File: config.mk
export PLATFORM = asap7
export DESIGN_NAME = ram_arbiter
export DESIGN_NICKNAME = d
export VERILOG_FILES = /design/src/rtl/ram_arbiter.sv
export SDC_FILE = /design/constraint.sdc
export NUM_CORES = 1
export LEC_CHECK = 0
export BUFFER_PORTS_ARGS = -buffer_cell BUFx4_ASAP7_75t_R
export CAP_MARGIN = 0
export CORE_UTILIZATION = 51
export CORNER = TC
export CTS_BUF_LIST = BUFx4_ASAP7_75t_R BUFx8_ASAP7_75t_R
export DETAILED_ROUTE_END_ITERATION = 12
export PLACE_DENSITY = 0.84
export SLEW_MARGIN = 20
export SYNTH_ARGS = -nofsm -noshare
export SYNTH_HDL_FRONTEND = slang
export SYNTH_SLANG_ARGS = --single-unit
File: constraint.sdc
# times in ps, capacitances in fF
create_clock -name clk -period 395 [get_ports clk]
set_clock_uncertainty 5 [all_clocks]
set_input_delay 0 -clock clk [delete_from_list [all_inputs] [get_ports clk]]
set_output_delay 0 -clock clk [all_outputs]
set_load 2 [all_outputs]
File: src/rtl/ram_arbiter.sv
// Round-robin arbiter sharing a single-port data RAM between two requesters,
// with a sequential clear engine that zero-writes the low CLR_DEPTH words,
// one word per cycle.
module ram_arbiter #(
  parameter int DW        = 32,
  parameter int AW        = 8,
  parameter int CLR_DEPTH = 32
) (
  input  logic          clk,
  input  logic          rst,
  input  logic          start,
  input  logic          r0_req,
  input  logic          r0_we,
  input  logic [AW-1:0] r0_adr,
  input  logic [DW-1:0] r0_din,
  output logic          r0_gnt,
  output logic [DW-1:0] r0_rdata,
  output logic          r0_valid,
  input  logic          r1_req,
  input  logic          r1_we,
  input  logic [AW-1:0] r1_adr,
  input  logic [DW-1:0] r1_din,
  output logic          r1_gnt,
  output logic [DW-1:0] r1_rdata,
  output logic          r1_valid,
  output logic          ram_we,
  output logic [AW-1:0] ram_adr,
  output logic [DW-1:0] ram_din,
  input  logic [DW-1:0] ram_dout,
  output logic          busy
);

  typedef enum logic [1:0] {IDLE, GNT, CLEAR} state_t;

  localparam logic [AW-1:0] CLR_LAST = AW'(CLR_DEPTH - 1);

  state_t        state_q, state_d;
  logic [AW-1:0] cnt_q, cnt_d;
  logic          last_q, last_d;
  logic          gsel_q, gsel_d;
  logic          clr_pend_q, clr_pend_d;
  logic [DW-1:0] r0_rdata_q, r0_rdata_d;
  logic [DW-1:0] r1_rdata_q, r1_rdata_d;
  logic          r0_valid_q, r0_valid_d;
  logic          r1_valid_q, r1_valid_d;
  logic          r0_gnt_q, r0_gnt_d;
  logic          r1_gnt_q, r1_gnt_d;
  logic          busy_q, busy_d;
  logic          sel_we;

  assign sel_we = gsel_q ? r1_we : r0_we;

  // Next-state: clear has priority over requests; ties go to the requester not served last.
  always_comb begin
    state_d    = state_q;
    cnt_d      = cnt_q;
    last_d     = last_q;
    gsel_d     = gsel_q;
    clr_pend_d = clr_pend_q;
    r0_rdata_d = r0_rdata_q;
    r1_rdata_d = r1_rdata_q;
    r0_valid_d = 1'b0;
    r1_valid_d = 1'b0;
    unique case (state_q)
      IDLE: begin
        if (start || clr_pend_q) begin
          state_d    = CLEAR;
          clr_pend_d = 1'b0;
        end else if (r0_req || r1_req) begin
          gsel_d  = (r0_req && r1_req) ? ~last_q : r1_req;
          last_d  = gsel_d;
          state_d = GNT;
        end
      end
      GNT: begin
        state_d = IDLE;
        if (start) clr_pend_d = 1'b1;
        if (!sel_we) begin
          if (gsel_q) begin
            r1_rdata_d = ram_dout;
            r1_valid_d = 1'b1;
          end else begin
            r0_rdata_d = ram_dout;
            r0_valid_d = 1'b1;
          end
        end
      end
      CLEAR: begin
        if (cnt_q == CLR_LAST) begin
          cnt_d   = '0;
          state_d = IDLE;
        end else begin
          cnt_d = cnt_q + 1'b1;
        end
      end
      default: state_d = IDLE;
    endcase
    r0_gnt_d = (state_d == GNT) && !gsel_d;
    r1_gnt_d = (state_d == GNT) && gsel_d;
    busy_d   = (state_d == CLEAR);
  end

  // State and registered outputs; reset aborts any clear or grant in flight.
  always_ff @(posedge clk or posedge rst) begin
    if (rst) begin
      state_q    <= IDLE;
      cnt_q      <= '0;
      last_q     <= 1'b1;
      gsel_q     <= 1'b0;
      clr_pend_q <= 1'b0;
      r0_rdata_q <= '0;
      r1_rdata_q <= '0;
      r0_valid_q <= 1'b0;
      r1_valid_q <= 1'b0;
      r0_gnt_q   <= 1'b0;
      r1_gnt_q   <= 1'b0;
      busy_q     <= 1'b0;
    end else begin
      state_q    <= state_d;
      cnt_q      <= cnt_d;
      last_q     <= last_d;
      gsel_q     <= gsel_d;
      clr_pend_q <= clr_pend_d;
      r0_rdata_q <= r0_rdata_d;
      r1_rdata_q <= r1_rdata_d;
      r0_valid_q <= r0_valid_d;
      r1_valid_q <= r1_valid_d;
      r0_gnt_q   <= r0_gnt_d;
      r1_gnt_q   <= r1_gnt_d;
      busy_q     <= busy_d;
    end
  end

  // RAM port mux: granted requester passes straight through, clear drives zeros at cnt.
  always_comb begin
    ram_we  = 1'b0;
    ram_adr = '0;
    ram_din = '0;
    unique case (state_q)
      GNT: begin
        ram_we  = sel_we;
        ram_adr = gsel_q ? r1_adr : r0_adr;
        ram_din = gsel_q ? r1_din : r0_din;
      end
      CLEAR: begin
        ram_we  = 1'b1;
        ram_adr = cnt_q;
        ram_din = '0;
      end
      default: ;
    endcase
  end

  assign r0_gnt   = r0_gnt_q;
  assign r1_gnt   = r1_gnt_q;
  assign r0_rdata = r0_rdata_q;
  assign r1_rdata = r1_rdata_q;
  assign r0_valid = r0_valid_q;
  assign r1_valid = r1_valid_q;
  assign busy     = busy_q;

endmodule

File: asap7_excerpts/config.mk
# From asap7/config.mk (excerpt)
# The design's config.mk overrides what is set with ?=.
export DONT_USE_CELLS          = *x1p*_ASAP7* *xp*_ASAP7*
export DONT_USE_CELLS          += SDF* ICG*
export IO_PLACER_H             ?= M4
export IO_PLACER_V             ?= M5
export PLACE_DENSITY ?= 0.60
export MIN_ROUTING_LAYER       ?= M2
export MIN_CLK_ROUTING_LAYER   ?= M4
export MAX_ROUTING_LAYER       ?= M7
File: asap7_excerpts/tech.lef
# From asap7/lef/asap7_tech_1x_201209.lef (excerpt)
LAYER M1
  TYPE ROUTING ;
  DIRECTION VERTICAL ;
  PITCH 0.036 ;
  WIDTH 0.018 ;
END M1
LAYER M2
  TYPE ROUTING ;
  DIRECTION HORIZONTAL ;
  WIDTH 0.018 ;
  PITCH 0.045 0.036 ;
END M2
LAYER M3
  TYPE ROUTING ;
  DIRECTION VERTICAL ;
  PITCH 0.036 ;
  WIDTH 0.018 ;
END M3
LAYER M4
  TYPE ROUTING ;
  DIRECTION HORIZONTAL ;
  PITCH 0.048 ;
  WIDTH 0.024 ;
END M4
LAYER M5
  TYPE ROUTING ;
  DIRECTION VERTICAL ;
  PITCH 0.048 ;
  WIDTH 0.024 ;
END M5
LAYER M6
  TYPE ROUTING ;
  DIRECTION HORIZONTAL ;
  PITCH 0.064 ;
  WIDTH 0.032 ;
END M6
LAYER M7
  TYPE ROUTING ;
  DIRECTION VERTICAL ;
  PITCH 0.064 ;
  WIDTH 0.032 ;
  TYPE ROUTING ;
  DIRECTION VERTICAL ;
END M7
# From asap7/lef/asap7sc7p5t_28_R_1x_220121a.lef (excerpt)
SITE asap7sc7p5t
  CLASS CORE ;
  SIZE 0.054 BY 0.270 ;
END asap7sc7p5t
File: asap7_excerpts/setRC.tcl
# From asap7/setRC.tcl (excerpt)
# Resistance in kohm and capacitance in fF, per um of wire. Final timing uses extracted values instead.
set_layer_rc -layer M2 -resistance 4.62311E-02 -capacitance 1.84542E-01
set_layer_rc -layer M3 -resistance 3.63251E-02 -capacitance 1.53955E-01
set_layer_rc -layer M4 -resistance 2.03083E-02 -capacitance 1.89434E-01
set_layer_rc -layer M5 -resistance 1.93005E-02 -capacitance 1.71593E-01
set_layer_rc -layer M6 -resistance 1.18619E-02 -capacitance 1.76146E-01
set_layer_rc -layer M7 -resistance 1.25311E-02 -capacitance 1.47030E-01
set_wire_rc -signal -resistance 3.23151E-02 -capacitance 1.73323E-01
set_wire_rc -clock -resistance 5.13971E-02 -capacitance 1.44549E-01
File: asap7_excerpts/cells.lib
/* Parts of the Liberty data used for synthesis and timing (excerpt, values as in the source). It
   holds, for a selection of cell families, the type with the most total area after synthesis of run
   1. It also covers part of the worst setup path after synthesis of run 1. Some of that path's arcs
   have their delay table, in full. Of an arc's conditions, only those that set its delay on the
   path are kept. The other tables are samples, cut to their first index points. Units and nominal
   conditions, the same in each file, are given once. Other cells, attributes and tables are
   omitted. */
/* asap7/lib/NLDM/asap7sc7p5t_OA_RVT_TT_nldm_211120.lib.gz */
library (asap7sc7p5t_OA_RVT_TT_nldm_211120) {
  delay_model : table_lookup;
  capacitive_load_unit (1,ff);
  leakage_power_unit : "1pW";
  time_unit : "1ps";
  voltage_unit : "1V";
  nom_temperature : 25;
  nom_voltage : 0.7;
  operating_conditions (PVT_0P7V_25C) {
    process : 1;
    temperature : 25;
    voltage : 0.7;
  }
  cell (OA21x2_ASAP7_75t_R) {
    area : 0.10206;
    leakage_power () {
      value : 177.822;
    }
    pin (Y) {
      direction : output;
      function : "(A1 * B) + (A2 * B)";
      max_capacitance : 92.16;
    }
    pin (A1) {
      direction : input;
      capacitance : 0.554684;
    }
    pin (A2) {
      direction : input;
      capacitance : 0.584891;
    }
    pin (B) {
      direction : input;
      capacitance : 0.572654;
    }
  }
}
/* asap7/lib/NLDM/asap7sc7p5t_SEQ_RVT_TT_nldm_220123.lib */
library (asap7sc7p5t_SEQ_RVT_TT_nldm_220123) {
  power_lut_template (passive_power_template_7x1) {
    variable_1 : input_transition_time;
  }
  cell (DFFASRHQNx1_ASAP7_75t_R) {
    area : 0.37908;
    leakage_power () {
      value : 288.555;
    }
    pin (QN) {
      direction : output;
      function : "IQN";
      max_capacitance : 46.08;
    }
    pin (CLK) {
      direction : input;
      capacitance : 0.462899;
      internal_power () {
        when : "(!D * !RESETN * !SETN * !QN)";
        rise_power (passive_power_template_7x1) {
          index_1 ("5, 10");
          values ( \
            "0.267014, 0.264108" \
          );
        }
      }
    }
    pin (D) {
      direction : input;
      capacitance : 0.561679;
    }
    pin (RESETN) {
      direction : input;
      capacitance : 0.73979;
    }
    pin (SETN) {
      direction : input;
      capacitance : 1.07945;
    }
    ff (IQN,IQNN) {
      clear : "!SETN";
      clocked_on : "CLK";
      next_state : "!D";
      preset : "!RESETN";
    }
  }
}
/* asap7/lib/NLDM/asap7sc7p5t_SIMPLE_RVT_TT_nldm_211120.lib.gz */
library (asap7sc7p5t_SIMPLE_RVT_TT_nldm_211120) {
  lu_table_template (delay_template_7x7_x1) {
    variable_1 : input_net_transition;
    variable_2 : total_output_net_capacitance;
  }
  power_lut_template (power_template_7x7_x1) {
    variable_1 : input_transition_time;
    variable_2 : total_output_net_capacitance;
  }
  cell (OR5x1_ASAP7_75t_R) {
    area : 0.11664;
    leakage_power () {
      value : 76.8221;
    }
    pin (Y) {
      direction : output;
      function : "(A) + (B) + (C) + (D) + (E)";
      max_capacitance : 46.08;
      timing () {
        related_pin : "E";
        timing_sense : positive_unate;
        timing_type : combinational;
        cell_fall (delay_template_7x7_x1) {
          index_1 ("5, 10, 20, 40, 80, 160, 320");
          index_2 ("0.72, 1.44, 2.88, 5.76, 11.52, 23.04, 46.08");
          values ( \
            "45.4282, 49.9858, 57.2298, 69.0952, 89.6148, 127.793, 202.651", \
            "46.5301, 51.051, 58.3369, 70.1981, 90.7104, 128.885, 203.747", \
            "48.4148, 52.9409, 60.2208, 72.0801, 92.6114, 130.787, 205.631", \
            "51.6454, 56.1852, 63.4548, 75.3126, 95.836, 134.026, 208.878", \
            "56.4926, 61.1164, 68.4875, 80.4544, 101.062, 139.182, 214.048", \
            "62.7173, 67.5539, 75.1443, 87.3886, 108.389, 146.953, 221.826", \
            "71.0968, 76.2651, 84.3625, 97.1768, 118.579, 157.382, 232.573" \
          );
        }
      }
      internal_power () {
        related_pin : "E";
        rise_power (power_template_7x7_x1) {
          index_1 ("5, 10");
          index_2 ("0.72, 1.44");
          values ( \
            "0.0947458, 0.098496", \
            "0.0929633, 0.0965616" \
          );
        }
      }
    }
    pin (A) {
      direction : input;
      capacitance : 0.516661;
    }
    pin (B) {
      direction : input;
      capacitance : 0.469667;
    }
    pin (C) {
      direction : input;
      capacitance : 0.468006;
    }
    pin (D) {
      direction : input;
      capacitance : 0.468636;
    }
    pin (E) {
      direction : input;
      capacitance : 0.505944;
    }
  }
  cell (XOR2x2_ASAP7_75t_R) {
    area : 0.16038;
    pin (Y) {
      direction : output;
      function : "(A * !B) + (!A * B)";
      max_capacitance : 92.16;
      timing () {
        related_pin : "B";
        timing_sense : negative_unate;
        timing_type : combinational;
        when : "A";
        cell_rise (delay_template_7x7_x1) {
          index_1 ("5, 10, 20, 40, 80, 160, 320");
          index_2 ("1.44, 2.88, 5.76, 11.52, 23.04, 46.08, 92.16");
          values ( \
            "32.5345, 36.3248, 42.84, 54.7157, 77.7193, 123.356, 214.509", \
            "34.2749, 38.0655, 44.5554, 56.4433, 79.4343, 125.095, 216.234", \
            "37.7394, 41.5295, 48.0387, 59.902, 82.9035, 128.555, 219.702", \
            "43.6157, 47.4716, 53.9766, 65.8144, 88.7999, 134.452, 225.6", \
            "52.0016, 55.7896, 62.2897, 74.1808, 97.1982, 142.854, 233.986", \
            "63.9462, 67.7605, 74.2719, 86.1931, 109.219, 154.952, 246.014", \
            "81.2097, 85.0174, 91.5746, 103.507, 126.559, 172.199, 263.328" \
          );
        }
      }
    }
    pin (A) {
      direction : input;
      capacitance : 0.920837;
    }
    pin (B) {
      direction : input;
      capacitance : 0.972031;
    }
  }
}
* Word level (Yosys, flattened, before mapping)
Cells that the tools add are included.
Word-level totals: bits in registers 82, bits in latches 0, RAM bits 0, ROM bits 0, input bits 119, memories kept 0
Operators by class: add/subtract/negate cells 1, multiply operators 0, div/mod/pow operators 0, order comparisons 0, equality and inequality tests 7, shifts and indexed selects 0, muxes and demuxes 24, bitwise gates (word level) 4, reduce and logical (&&, ||, !) cells 12
Operator list (count):
- 2-to-1 mux 32 bit | 2
- 2-to-1 mux 8 bit | 2
- case mux 8 bit (2 select lines) | 1
- 2-to-1 mux 1 bit | 13
- AND reduction 3 bit | 4
- adder 8 x 1 -> 8 bit (second input constant) | 1
- equality test 8 x 5 -> 1 bit (second input constant) | 1
- 2-to-1 mux 2 bit | 3
- equality test 2 x 1 -> 1 bit (second input constant) | 2
- equality test 2 bit (second input constant) | 2
- != test 2 bit (second input constant) | 2
- inverter 1 bit | 4
- case mux 1 bit (2 select lines) | 2
- case mux 2 bit (2 select lines) | 1
- logical AND 1 bit | 3
- zero test 2 bit | 1
- logical OR 1 bit | 2
- nonzero test 2 bit | 1
- zero test 1 bit | 1

* Logic depth before layout (Yosys ltp)
Gate-level depths: netlist of run 1.
depth in word-level cells 7, gate-level depth with buffers 5, depth with buffers taken out 3

* Worst setup path after synthesis of run 1
No wires, ideal clock.
kind reg2reg, start point register cnt_q[0], end point register cnt_q[7], data arrival time 221.6 ps, slack 149.5 ps, cell stages (with the launch flop) 4, buffers on the path 0, period minus slack after synthesis 245.5 ps, path through DFFASRHQNx1 > OR5x1 > OR5x1 > XOR2x2
On the way: cells in the longest elaborated chain, start to end 2, elaborated cells on any way between the ends 3, classes of those cells add/sub: 1; eq/ne: 1; mux: 1
RTL lines:
- from (decl) | line 38 | logic [AW-1:0] cnt_q, cnt_d;
- from (signal assigned) | line 120 | cnt_q <= cnt_d;
- adder 8 x 1 -> 8 bit or equality test 8 x 5 -> 1 bit (tied branches) | line 93, 89
- 2-to-1 mux 8 bit (*) | line 89 | if (cnt_q == CLR_LAST) begin
Every way passes the cells marked *; elsewhere a longest branch is shown, timed or not. A chain may end at the register's enable or synchronous reset.

* Worst setup path in the final report of run 1
start point register gsel_q, end point output ram_adr[7]
On the way: cells in the longest elaborated chain, start to end 2
RTL lines:
- from (decl) | line 40 | logic gsel_q, gsel_d;
- from (signal assigned) | line 122 | gsel_q <= gsel_d;
- 2-to-1 mux 8 bit | line 142 | ram_adr = gsel_q ? r1_adr : r0_adr;
- case mux 8 bit (2 select lines) | line 139 | unique case (state_q)
- to (decl) | line 27 | output logic [AW-1:0] ram_adr,
Every way passes these cells.

* Cells and area after synthesis of run 1, for the excerpt's cell types
Instances and area:
- DFFASRHQNx1 | count 81, area 30.705 um^2
- OR5x1 | count 68, area 7.932 um^2
- OA21x2 | count 67, area 6.838 um^2
- XOR2x2 | count 7, area 1.123 um^2
- types not in the excerpt (21) | count 276, area 21.068 um^2
- all cells | count 499, area 67.666 um^2

* Cell delays on the worst setup path before layout of run 1
No wires, ideal clock.
Start of the path: kind reg2reg, clock arrival at the launching flip-flop 0.0 ps
Arcs:
- DFFASRHQNx1 | timing arc CLK -> QN, transitions rise -> fall, input slew 0.0 ps, output load 3.60 fF, arc delay 68.8 ps, output arrival 68.8 ps
- OR5x1 | timing arc E -> Y, transitions fall -> fall, input slew 42.7 ps, output load 3.32 fF, arc delay 65.6 ps, output arrival 134.5 ps
- OR5x1 | timing arc E -> Y, transitions fall -> fall, input slew 34.6 ps, output load 0.96 fF, arc delay 52.3 ps, output arrival 186.8 ps
- XOR2x2 | timing arc B -> Y, transitions fall -> rise, input slew 18.2 ps, output load 0.56 fF, arc delay 34.8 ps, output arrival 221.6 ps
At the end point: data arrival time 221.6 ps, required time 371.1 ps, slack 149.5 ps

==> results.json, run 1 <==
{
  "outcome": "finished, final reports clean",
  "layout_min_cycle_time_ps": 336,
  "grt_pass1_vias": 6065,
  "synth_top_area_share_pct": 45.4,
  "vias": 6227,
  "synthTopCellsByArea": "DFFASRHQNx1, OR5x1, OA21x2",
  "dp_hpwl_mm": 1.37,
  "drive_above_1_share_pct": 54.5,
  "fin_nets": 945,
  "start_util_pct": 52.1,
  "relSlewSlack_pct": 34.4,
  "drv_slew": 0,
  "place_area_sq_um": 94.4,
  "worstPathRequired_ps": 390,
  "postRouteWirelength_mm": 1.81,
  "synth-main-ff-cell": "DFFASRHQNx1",
  "insertion_delay_ps": 63,
  "ir_drop_v": 0.00249,
  "fmax_mhz": 2980,
  "root_buffer": "BUFx4",
  "syn_area_sq_um": 67.7,
  "via_per_inst": 6.81,
  "p_per_area_nw_per_um2": 6600,
  "startpoint_type": "flip-flop",
  "overflow": 0,
  "worst_pin_slew_ps": 210,
  "wl_m2_um": 548,
  "num_rows": 42,
  "clk_pin_slew_ps": 26,
  "cts_tree": "built",
  "setup_tns_ps": 0,
  "endpoint_kind": "output port",
  "io_buffer_count": 228,
  "place_ws_ps": 104,
  "die_w_um": 13.5,
  "crit_type": "flip-flop to output port",
  "startpoint": "gsel_q",
  "period_share_pct": 85.1,
  "min_from": "ram_dout[1]",
  "ant_nets": 0,
  "gp_congestion": 0.564,
  "synthArstFlopShare_pct": 100,
  "cap_viol_max_count": 0,
  "design.core.area_sq_um": 130,
  "p_leak_nw": 90.5,
  "setup_viol": 0,
  "cts_resized": 0,
  "initialDrtViolationCount": 141,
  "syn_area_per_cell_sq_um": 0.136,
  "hold_path_class": "input port to flip-flop",
  "ys.warnings.count": 1,
  "clock_sinks": 81,
  "syn_inst": 499,
  "total_power_w": 0.000654,
  "wl_m4_um": 289,
  "diodes": 0,
  "htree_levels": 3,
  "clockBufferDepth": 2,
  "wl_m3_um": 840,
  "dieArea_sq_um": 183,
  "synth_seq_cells": 81,
  "numCtsBuffers": 9,
  "grt_use_total_pct": 12.2,
  "setup_ws_ps": 59.0,
  "grt_start_max_net_pins": 74,
  "rsz0062_at_grt": "false",
  "synth_largest_area_cell": "DFFASRHQNx1",
  "synth_common_cells": "DFFASRHQNx1, INVx1, AND2x2",
  "post-synth-top-count-cell": "DFFASRHQNx1",
  "grt_pass1_wl_mm": 2.88,
  "hold_violations": 0,
  "die_h_um": 13.5,
  "area_growth_pct": 46.5,
  "final_area_sq_um": 99.1,
  "seq_area_frac_synth_pct": 45.4,
  "pin_count": 229,
  "r2r-start": "state_q[0]",
  "synth.distinct_cells": 25,
  "nFillCells": 661,
  "cp_max_fo": 73,
  "wl_per_cell_um": 1.98,
  "crit_arrival_ps": 331,
  "drtPass1Iterations": 4,
  "post-route-drc-count": 0
}
critical path: stages (launching register included):
cell         delay [ps]
DFFASRHQNx1          71
INVx2                14
BUFx3                80
AOI21x1              32
OAI22x1              20
BUFx4                33
report_power, final:
part,internal [W],switching (W),total [W]
Sequential,0.000190,0.0000206,0.000211
Clock,0.0000550,0.0000839,0.000139
Combinational,0.000160,0.000144,0.000304
sequential cells by signal, summed over array words and instances (netlist names):
| name | flops |
|---|---|
| last_q | 1 |
| state_q | 1 |
| cnt_q | 8 |
| r0_gnt | 1 |
| r0_valid | 1 |
| clr_pend_q | 1 |
| r1_rdata | 32 |
| r0_rdata | 32 |
| busy | 1 |
| gsel_q | 1 |
| r1_valid | 1 |
| r1_gnt | 1 |
final cells by class:
type | count | area (sq um) | area share [%]
sequential | 81 | 30.7 | 31.0
multi-input combinational | 292 | 30.0 | 30.3
timing repair buffer | 283 | 27.5 | 27.7
tie | 81 | 3.54 | 3.57
inverter | 78 | 3.46 | 3.49
tap | 84 | 2.45 | 2.47
clock buffer | 11 | 1.12 | 1.13
clock inverter | 5 | 0.379 | 0.382
final timing paths:
kind | slack [ps] | endpoint | cells after the start
worst max-delay path | 59 | ram_adr[7] | 5
worst max register to register | 95 | r0_rdata[23] | 4
worst min-delay path | 2 | r0_rdata[1] | 4
min in group asynchronous | 13 | r1_rdata[25] | 4
worst min register to register | 60 | cnt_q[5] | 1
max in group asynchronous | 246 | r1_gnt | 5
repair_timing:
| action | in CTS | in global routing |
|---|---|---|
| setup buffers | 0 | 0 |
| hold buffers | 45 | 0 |
| endpoints found under the hold margin | 114 | 0 |
| setup endpoints to repair | 0 | 0 |
kinds of logic after synthesis:
family | after synthesis | synth area share [%]
AOI/OAI and AO/OA | 121 | 18.2
xor gates and xnor gates | 7 | 1.66
buffers and inverters | 125 | 10.2
DFF | 81 | 45.4
other | 1 | 0.0646
and+or+nand+nor | 164 | 24.5
routing by layer:
layer,global-route usage [%],share of wire (%),vias to the layer above
M6,0,0,0
M7,0,0,-
M2,25.9,30,3139
M1,-,-,2304
M5,4.82,7.4,2
M3,23.9,46,621
M4,5.76,16,161
per-stage QoR:
step,hold slack (ps),utilization (%),instances
CTS,1.26,76.4,915
floorplan,-8.38,-,579
detailed placement,16.9,72.7,854
finish,2.43,76.4,915
global placement,16.8,72.7,854
global route,0.713,76.4,915
layout by cell type, fill, tap and decap left out, drive strengths merged, types with 2 or more instances in the layout:
| cell | count |
|---|---|
| DFFASRHQN | 81 |
| AND4 | 2 |
| OR5 | 68 |
| NAND2 | 6 |
| TIEHI | 81 |
| OAI22 | 6 |
| OR4 | 5 |
| AO21 | 35 |
| AND2 | 75 |
| XOR2 | 7 |
| BUF | 294 |
| INV | 83 |
| OAI21 | 3 |
| AOI21 | 8 |
| OA21 | 67 |
| AND3 | 3 |
| OR3 | 2 |
Note: power is estimated with default switching activity, not from simulation.
==> inputs of run 2 (changes only) <==
--- a/config.mk
+++ b/config.mk
@@ -5,7 +5,7 @@
 export SDC_FILE = /design/constraint.sdc
 export NUM_CORES = 1
 export LEC_CHECK = 0
-export BUFFER_PORTS_ARGS = -buffer_cell BUFx4_ASAP7_75t_R
+export BUFFER_PORTS_ARGS = -buffer_cell BUFx2_ASAP7_75t_R
 export CAP_MARGIN = 0
 export CORE_UTILIZATION = 51
 export CORNER = TC
==> run 2 against run 1 <==
Via count rose by 3.2%; clock power about the same; core utilization down 3.0 points; sequential power about the same; setup slack worse by 38 ps; first-iteration DRC count up 16%; die area unchanged; sequential share of layout area up 1.3 points; critical path type unchanged; critical endpoint is now ram_din[5].
==> results.json, run 2 (synthesized netlist as in run 1, its figures left out) <==
{
  "place_ws_ps": 93.5,
  "wl_m4_um": 290,
  "endpoint_kind": "output port",
  "io_buffer_count": 228,
  "crit_arrival_ps": 369,
  "drive_above_1_share_pct": 56.4,
  "layout_min_cycle_time_ps": 374,
  "critPathMaxStageDelay_ps": 78,
  "overflow": 0,
  "layout_commonest_cell": "BUFx2",
  "setup_ws_ps": 20.7,
  "grt_pass1_wl_mm": 2.94,
  "period_share_pct": 94.8,
  "drv_slew": 0,
  "via_per_inst": 6.76,
  "worstPathRequired_ps": 390,
  "area_growth_pct": 40.7,
  "cts_setup_buffers": 0,
  "path_cells": "BUFx3, INVx2, BUFx3, AO21x1, AND2x2, BUFx2",
  "insertion_delay_ps": 63,
  "r2r-start": "state_q[0]",
  "gp_congestion": 0.569,
  "crit_type": "flip-flop to output port",
  "cts_resized": 0,
  "use_m3_pct": 25.4,
  "fmax_mhz": 2670,
  "post-route-drc-count": 0,
  "clk_pin_slew_ps": 23,
  "drtPass1Iterations": 4,
  "pin_count": 229,
  "rsz0062_at_grt": "false",
  "design.core.area_sq_um": 130,
  "root_buffer": "BUFx4",
  "nFillCells": 648,
  "outcome": "finished, final reports clean",
  "wl_per_cell_um": 1.99,
  "regArea_sq_um": 30.7,
  "m4_usage_pct": 4.86,
  "hold_buffers": 79,
  "setup_viol": 0,
  "num_rows": 42,
  "wl_m3_um": 908,
  "clock_sinks": 81,
  "rrSetupSlack_ps": 80,
  "relSlewSlack_pct": 38.2,
  "multi_input_area_sq_um": 30.0,
  "startpoint_type": "flip-flop",
  "initialDrtViolationCount": 164,
  "cp_max_fo": 73,
  "r2r-end": "r1_rdata[11]",
  "start_util_pct": 52.1,
  "setup.worst_path.end": "ram_din[5]",
  "diodes": 0,
  "min_from": "ram_dout[15]",
  "dieArea_sq_um": 183,
  "postRouteWirelength_mm": 1.90,
  "grt_pass1_vias": 6138,
  "grt_start_max_net_pins": 74,
  "die_h_um": 13.5,
  "hold_violations": 0,
  "top_usage_layer": "M2",
  "wl_m2_um": 549,
  "numCtsBuffers": 9,
  "holdWs_ps": 1.97,
  "dp_hpwl_mm": 1.35,
  "mostFrequentLayoutCells": "BUFx2, DFFASRHQNx1, TIEHIx1, INVx1, AND2x2",
  "ant_nets": 0,
  "htree_levels": 3,
  "crit_top_cell": "BUFx3",
  "grt_use_total_pct": 12.6,
  "startpoint": "gsel_q",
  "p_per_area_nw_per_um2": 6720,
  "die_w_um": 13.5,
  "ir_drop_v": 0.00337,
  "globalRoutem2Util_pct": 26.1,
  "fin_nets": 982,
  "p_leak_nw": 77.3,
  "clockBufferDepth": 2,
  "r2r_cells": 4,
  "cap_viol_max_count": 0,
  "vias": 6429,
  "setup_tns_ps": 0,
  "worst_pin_slew_ps": 198,
  "cp_slowest_cell": "BUFx3",
  "hold_path_class": "input port to flip-flop",
  "cts_tree": "built"
}
[run 2: cell type report]
type,count,area share [%]
sequential,81,32.3
clock inverter,3,0.214
tie,81,3.72
clock buffer,12,1.36
timing repair buffer,320,24.7
tap,84,2.57
multi-input combinational,292,31.5
inverter,78,3.63
[run 2: per-layer routing]
metal  share of wire [%]  vias to the layer above
M3                    48                      653
M1                     -                     2377
M7                     0                        -
M5                   7.7                        0
M4                    15                      162
M2                    29                     3237
M6                     0                        0
[run 2: worst max-delay path: cells and delay by family, from the launching register on]
family / cells / cell delay, ps
and+or+nand+nor: 1 / 22
AOI/OAI and AO/OA: 1 / 37
buffers and inverters: 4 / 150
DFF: 1 / 68
[run 2: power by group]
part | internal (W) | total (W) | leakage (nW) | switching [W]
Sequential | 0.000191 | 0.000211 | 12.1 | 0.0000203
Combinational | 0.000140 | 0.000289 | 63.4 | 0.000150
Clock | 0.0000610 | 0.000139 | 1.76 | 0.0000784
[run 2: worst min path at each step]
stage              endpoint  depth (start not counted)
6_report       r0_rdata[15]                          4
5_1_grt        r1_rdata[14]                          4
4_1_cts        r1_rdata[14]                          4
3_5_place_dp         r0_gnt                          2
3_3_place_gp         r0_gnt                          2
2_1_floorplan        r0_gnt                          1
[run 2: metrics by stage]
step	instances	util [%]	area, sq um	total power [W]
global route	951	73.3	95.2	0.000662
finish	951	73.3	95.2	0.000640
floorplan	579	-	71.2	0.000430
global placement	854	67.6	87.7	0.000483
detailed placement	854	67.6	87.7	0.000488
CTS	948	73.2	95.0	0.000637
==> inputs of run 3 (changes only) <==
--- a/config.mk
+++ b/config.mk
@@ -7,11 +7,10 @@
 export LEC_CHECK = 0
 export BUFFER_PORTS_ARGS = -buffer_cell BUFx2_ASAP7_75t_R
 export CAP_MARGIN = 0
-export CORE_UTILIZATION = 51
+export CORE_UTILIZATION = 25
 export CORNER = TC
 export CTS_BUF_LIST = BUFx4_ASAP7_75t_R BUFx8_ASAP7_75t_R
 export DETAILED_ROUTE_END_ITERATION = 12
-export PLACE_DENSITY = 0.84
 export SLEW_MARGIN = 20
 export SYNTH_ARGS = -nofsm -noshare
 export SYNTH_HDL_FRONTEND = slang
==> run 3 against run 2 <==
Register-to-register slack improved by 44 ps; global-route usage is 5.5 points lower; combinational power barely moved; cell count grew 4.3%; total power up 0.50%; flip-flop and latch count unchanged; hold slack improved by 5.6 ps; critical path type unchanged; critical endpoint is now ram_adr[7]; highest routed layer unchanged.
==> results.json, run 3 (synthesized netlist as in run 1, its figures left out) <==
{
  "design.core.area_sq_um": 266,
  "via_per_inst": 6.30,
  "p_seq_share_pct": 32.8,
  "insertion_delay_ps": 65,
  "drv_slew": 0,
  "cp_top_family": "buffers and inverters",
  "grt_start_max_net_pins": 69,
  "setup_viol": 0,
  "hold_violations": 0,
  "crit_arrival_ps": 320,
  "clk_pin_slew_ps": 25,
  "path_cells": "BUFx3, NAND2x2, OAI22x1, BUFx2",
  "grt_pass1_wl_mm": 3.08,
  "dp_hpwl_mm": 1.46,
  "outcome": "finished, final reports clean",
  "cts_tree": "built",
  "setup_tns_ps": 0,
  "fmax_mhz": 3080,
  "worst_pin_slew_ps": 164,
  "dp.cells": 892,
  "nFillCells": 1358,
  "drtPass1Iterations": 3,
  "startpoint_type": "flip-flop",
  "cp_max_fo": 68,
  "root_buffer": "BUFx4",
  "cp_slowest_cell": "NAND2x2",
  "dieArea_sq_um": 340,
  "layout_commonest_cell": "BUFx2",
  "pin_count": 229,
  "wl_per_cell_um": 2.05,
  "diodes": 0,
  "clock_sinks": 81,
  "ir_drop_v": 0.00224,
  "mostFrequentLayoutCells": "BUFx2, DFFASRHQNx1, TIEHIx1, INVx1, AND2x2",
  "crit_type": "flip-flop to output port",
  "vias": 6249,
  "relSlewSlack_pct": 48.8,
  "p_clk_share_pct": 22.1,
  "final_cells": 992,
  "endpoint_kind": "output port",
  "comb_power_share_pct": 45.1,
  "num_rows": 60,
  "p_per_area_nw_per_um2": 6650,
  "area_growth_pct": 42.8,
  "grt_pass1_vias": 5905,
  "gp_congestion": 0.541,
  "p_leak_nw": 77.9,
  "path_buf_inv": 2,
  "cts_resized": 0,
  "drive_above_1_share_pct": 56.7,
  "internal_power_w": 0.000385,
  "layout_min_cycle_time_ps": 325,
  "start_util_pct": 25.4,
  "fin_util_pct": 36.3,
  "cap_viol_max_count": 0,
  "io_buffer_count": 228,
  "post-route-drc-count": 0,
  "rsz0062_at_grt": "false",
  "grt_use_total_pct": 7.10,
  "hold_path_class": "input port to flip-flop",
  "htree_levels": 3,
  "die_h_um": 18.5,
  "initialDrtViolationCount": 108,
  "clockBufferDepth": 2,
  "swShare_pct": 40.1,
  "die_w_um": 18.5,
  "critPathMaxStageDelay_ps": 65,
  "fin_nets": 986,
  "ant_nets": 0,
  "netSwitchingPower_w": 0.000258,
  "worstPathRequired_ps": 390,
  "postRouteWirelength_mm": 2.04,
  "period_share_pct": 82.2,
  "overflow": 0,
  "numCtsBuffers": 9
}
run 3: cell types whose count changed in the layout (fill, tap and decap cells not counted):
cell,before,now
INVx2,4,7
BUFx2,310,312
BUFx4,11,9
BUFx3,9,10
INVx3,2,1
BUFx6f,1,2
INVx4,0,1
run 3: repair_timing:
action,4_1_cts,5_1_grt
hold buffers,83,1
endpoints found under the hold margin,104,1
setup buffers,0,0
run 3: routing by layer:
metal | track usage [%] | wire length [um]
M4 | 2.58 | 197
M6 | 0 | 0
M5 | 3.83 | 187
M3 | 12.8 | 888
M7 | 0 | 0
M2 | 16.1 | 761
run 3: area by class of cell:
cell class	count	area [sq um]	area share (%)
clock buffer	10	1.09	1.13
clock inverter	6	0.394	0.407
inverter	78	3.46	3.58
multi-input combinational	292	30.0	31.1
sequential	81	30.7	31.8
tap	120	3.50	3.62
tie	81	3.54	3.67
timing repair buffer	324	23.9	24.8
run 3: worst register-to-register path: stages (launching register included):
cell,delay [ps]
DFFASRHQNx1,62
BUFx3,69
AND2x2,47
AND3x1,32
AND3x1,27
BUFx2,18
run 3: power groups by stage:
stage | sequential [W] | clock (W) | combinational [W]
global route | 0.000212 | 0.000154 | 0.000306
global placement | 0.000216 | 0 | 0.000276
detailed placement | 0.000216 | 0 | 0.000277
finish | 0.000211 | 0.000142 | 0.000290
floorplan | 0.000213 | 0 | 0.000216
CTS | 0.000211 | 0.000146 | 0.000292
run 3: metrics by stage:
step                setup WS [ps]  area (sq um)  hold slack [ps]  power [W]
finish                       70.3          96.6             7.61   0.000643
global route                 53.2          96.6             4.55   0.000672
CTS                          73.7          96.5           0.0531   0.000648
detailed placement            128          89.0             15.1   0.000493
global placement              129          89.0             14.9   0.000492
floorplan                    80.5          71.2            -8.38   0.000430
run 3: path summary, 6_finish.rpt:
kind | startpoint | endpoint | slack (ps) | cells past startpoint
min in group asynchronous | rst | state_q[0] | 17 | 7
max in group asynchronous | rst | r1_rdata[5] | 271 | 8
max | state_q[0] | ram_adr[7] | 70 | 4
max reg2reg | state_q[0] | r1_gnt | 123 | 5
min | r1_req | r0_gnt | 8 | 6
min reg2reg | cnt_q[5] | cnt_q[5] | 58 | 1
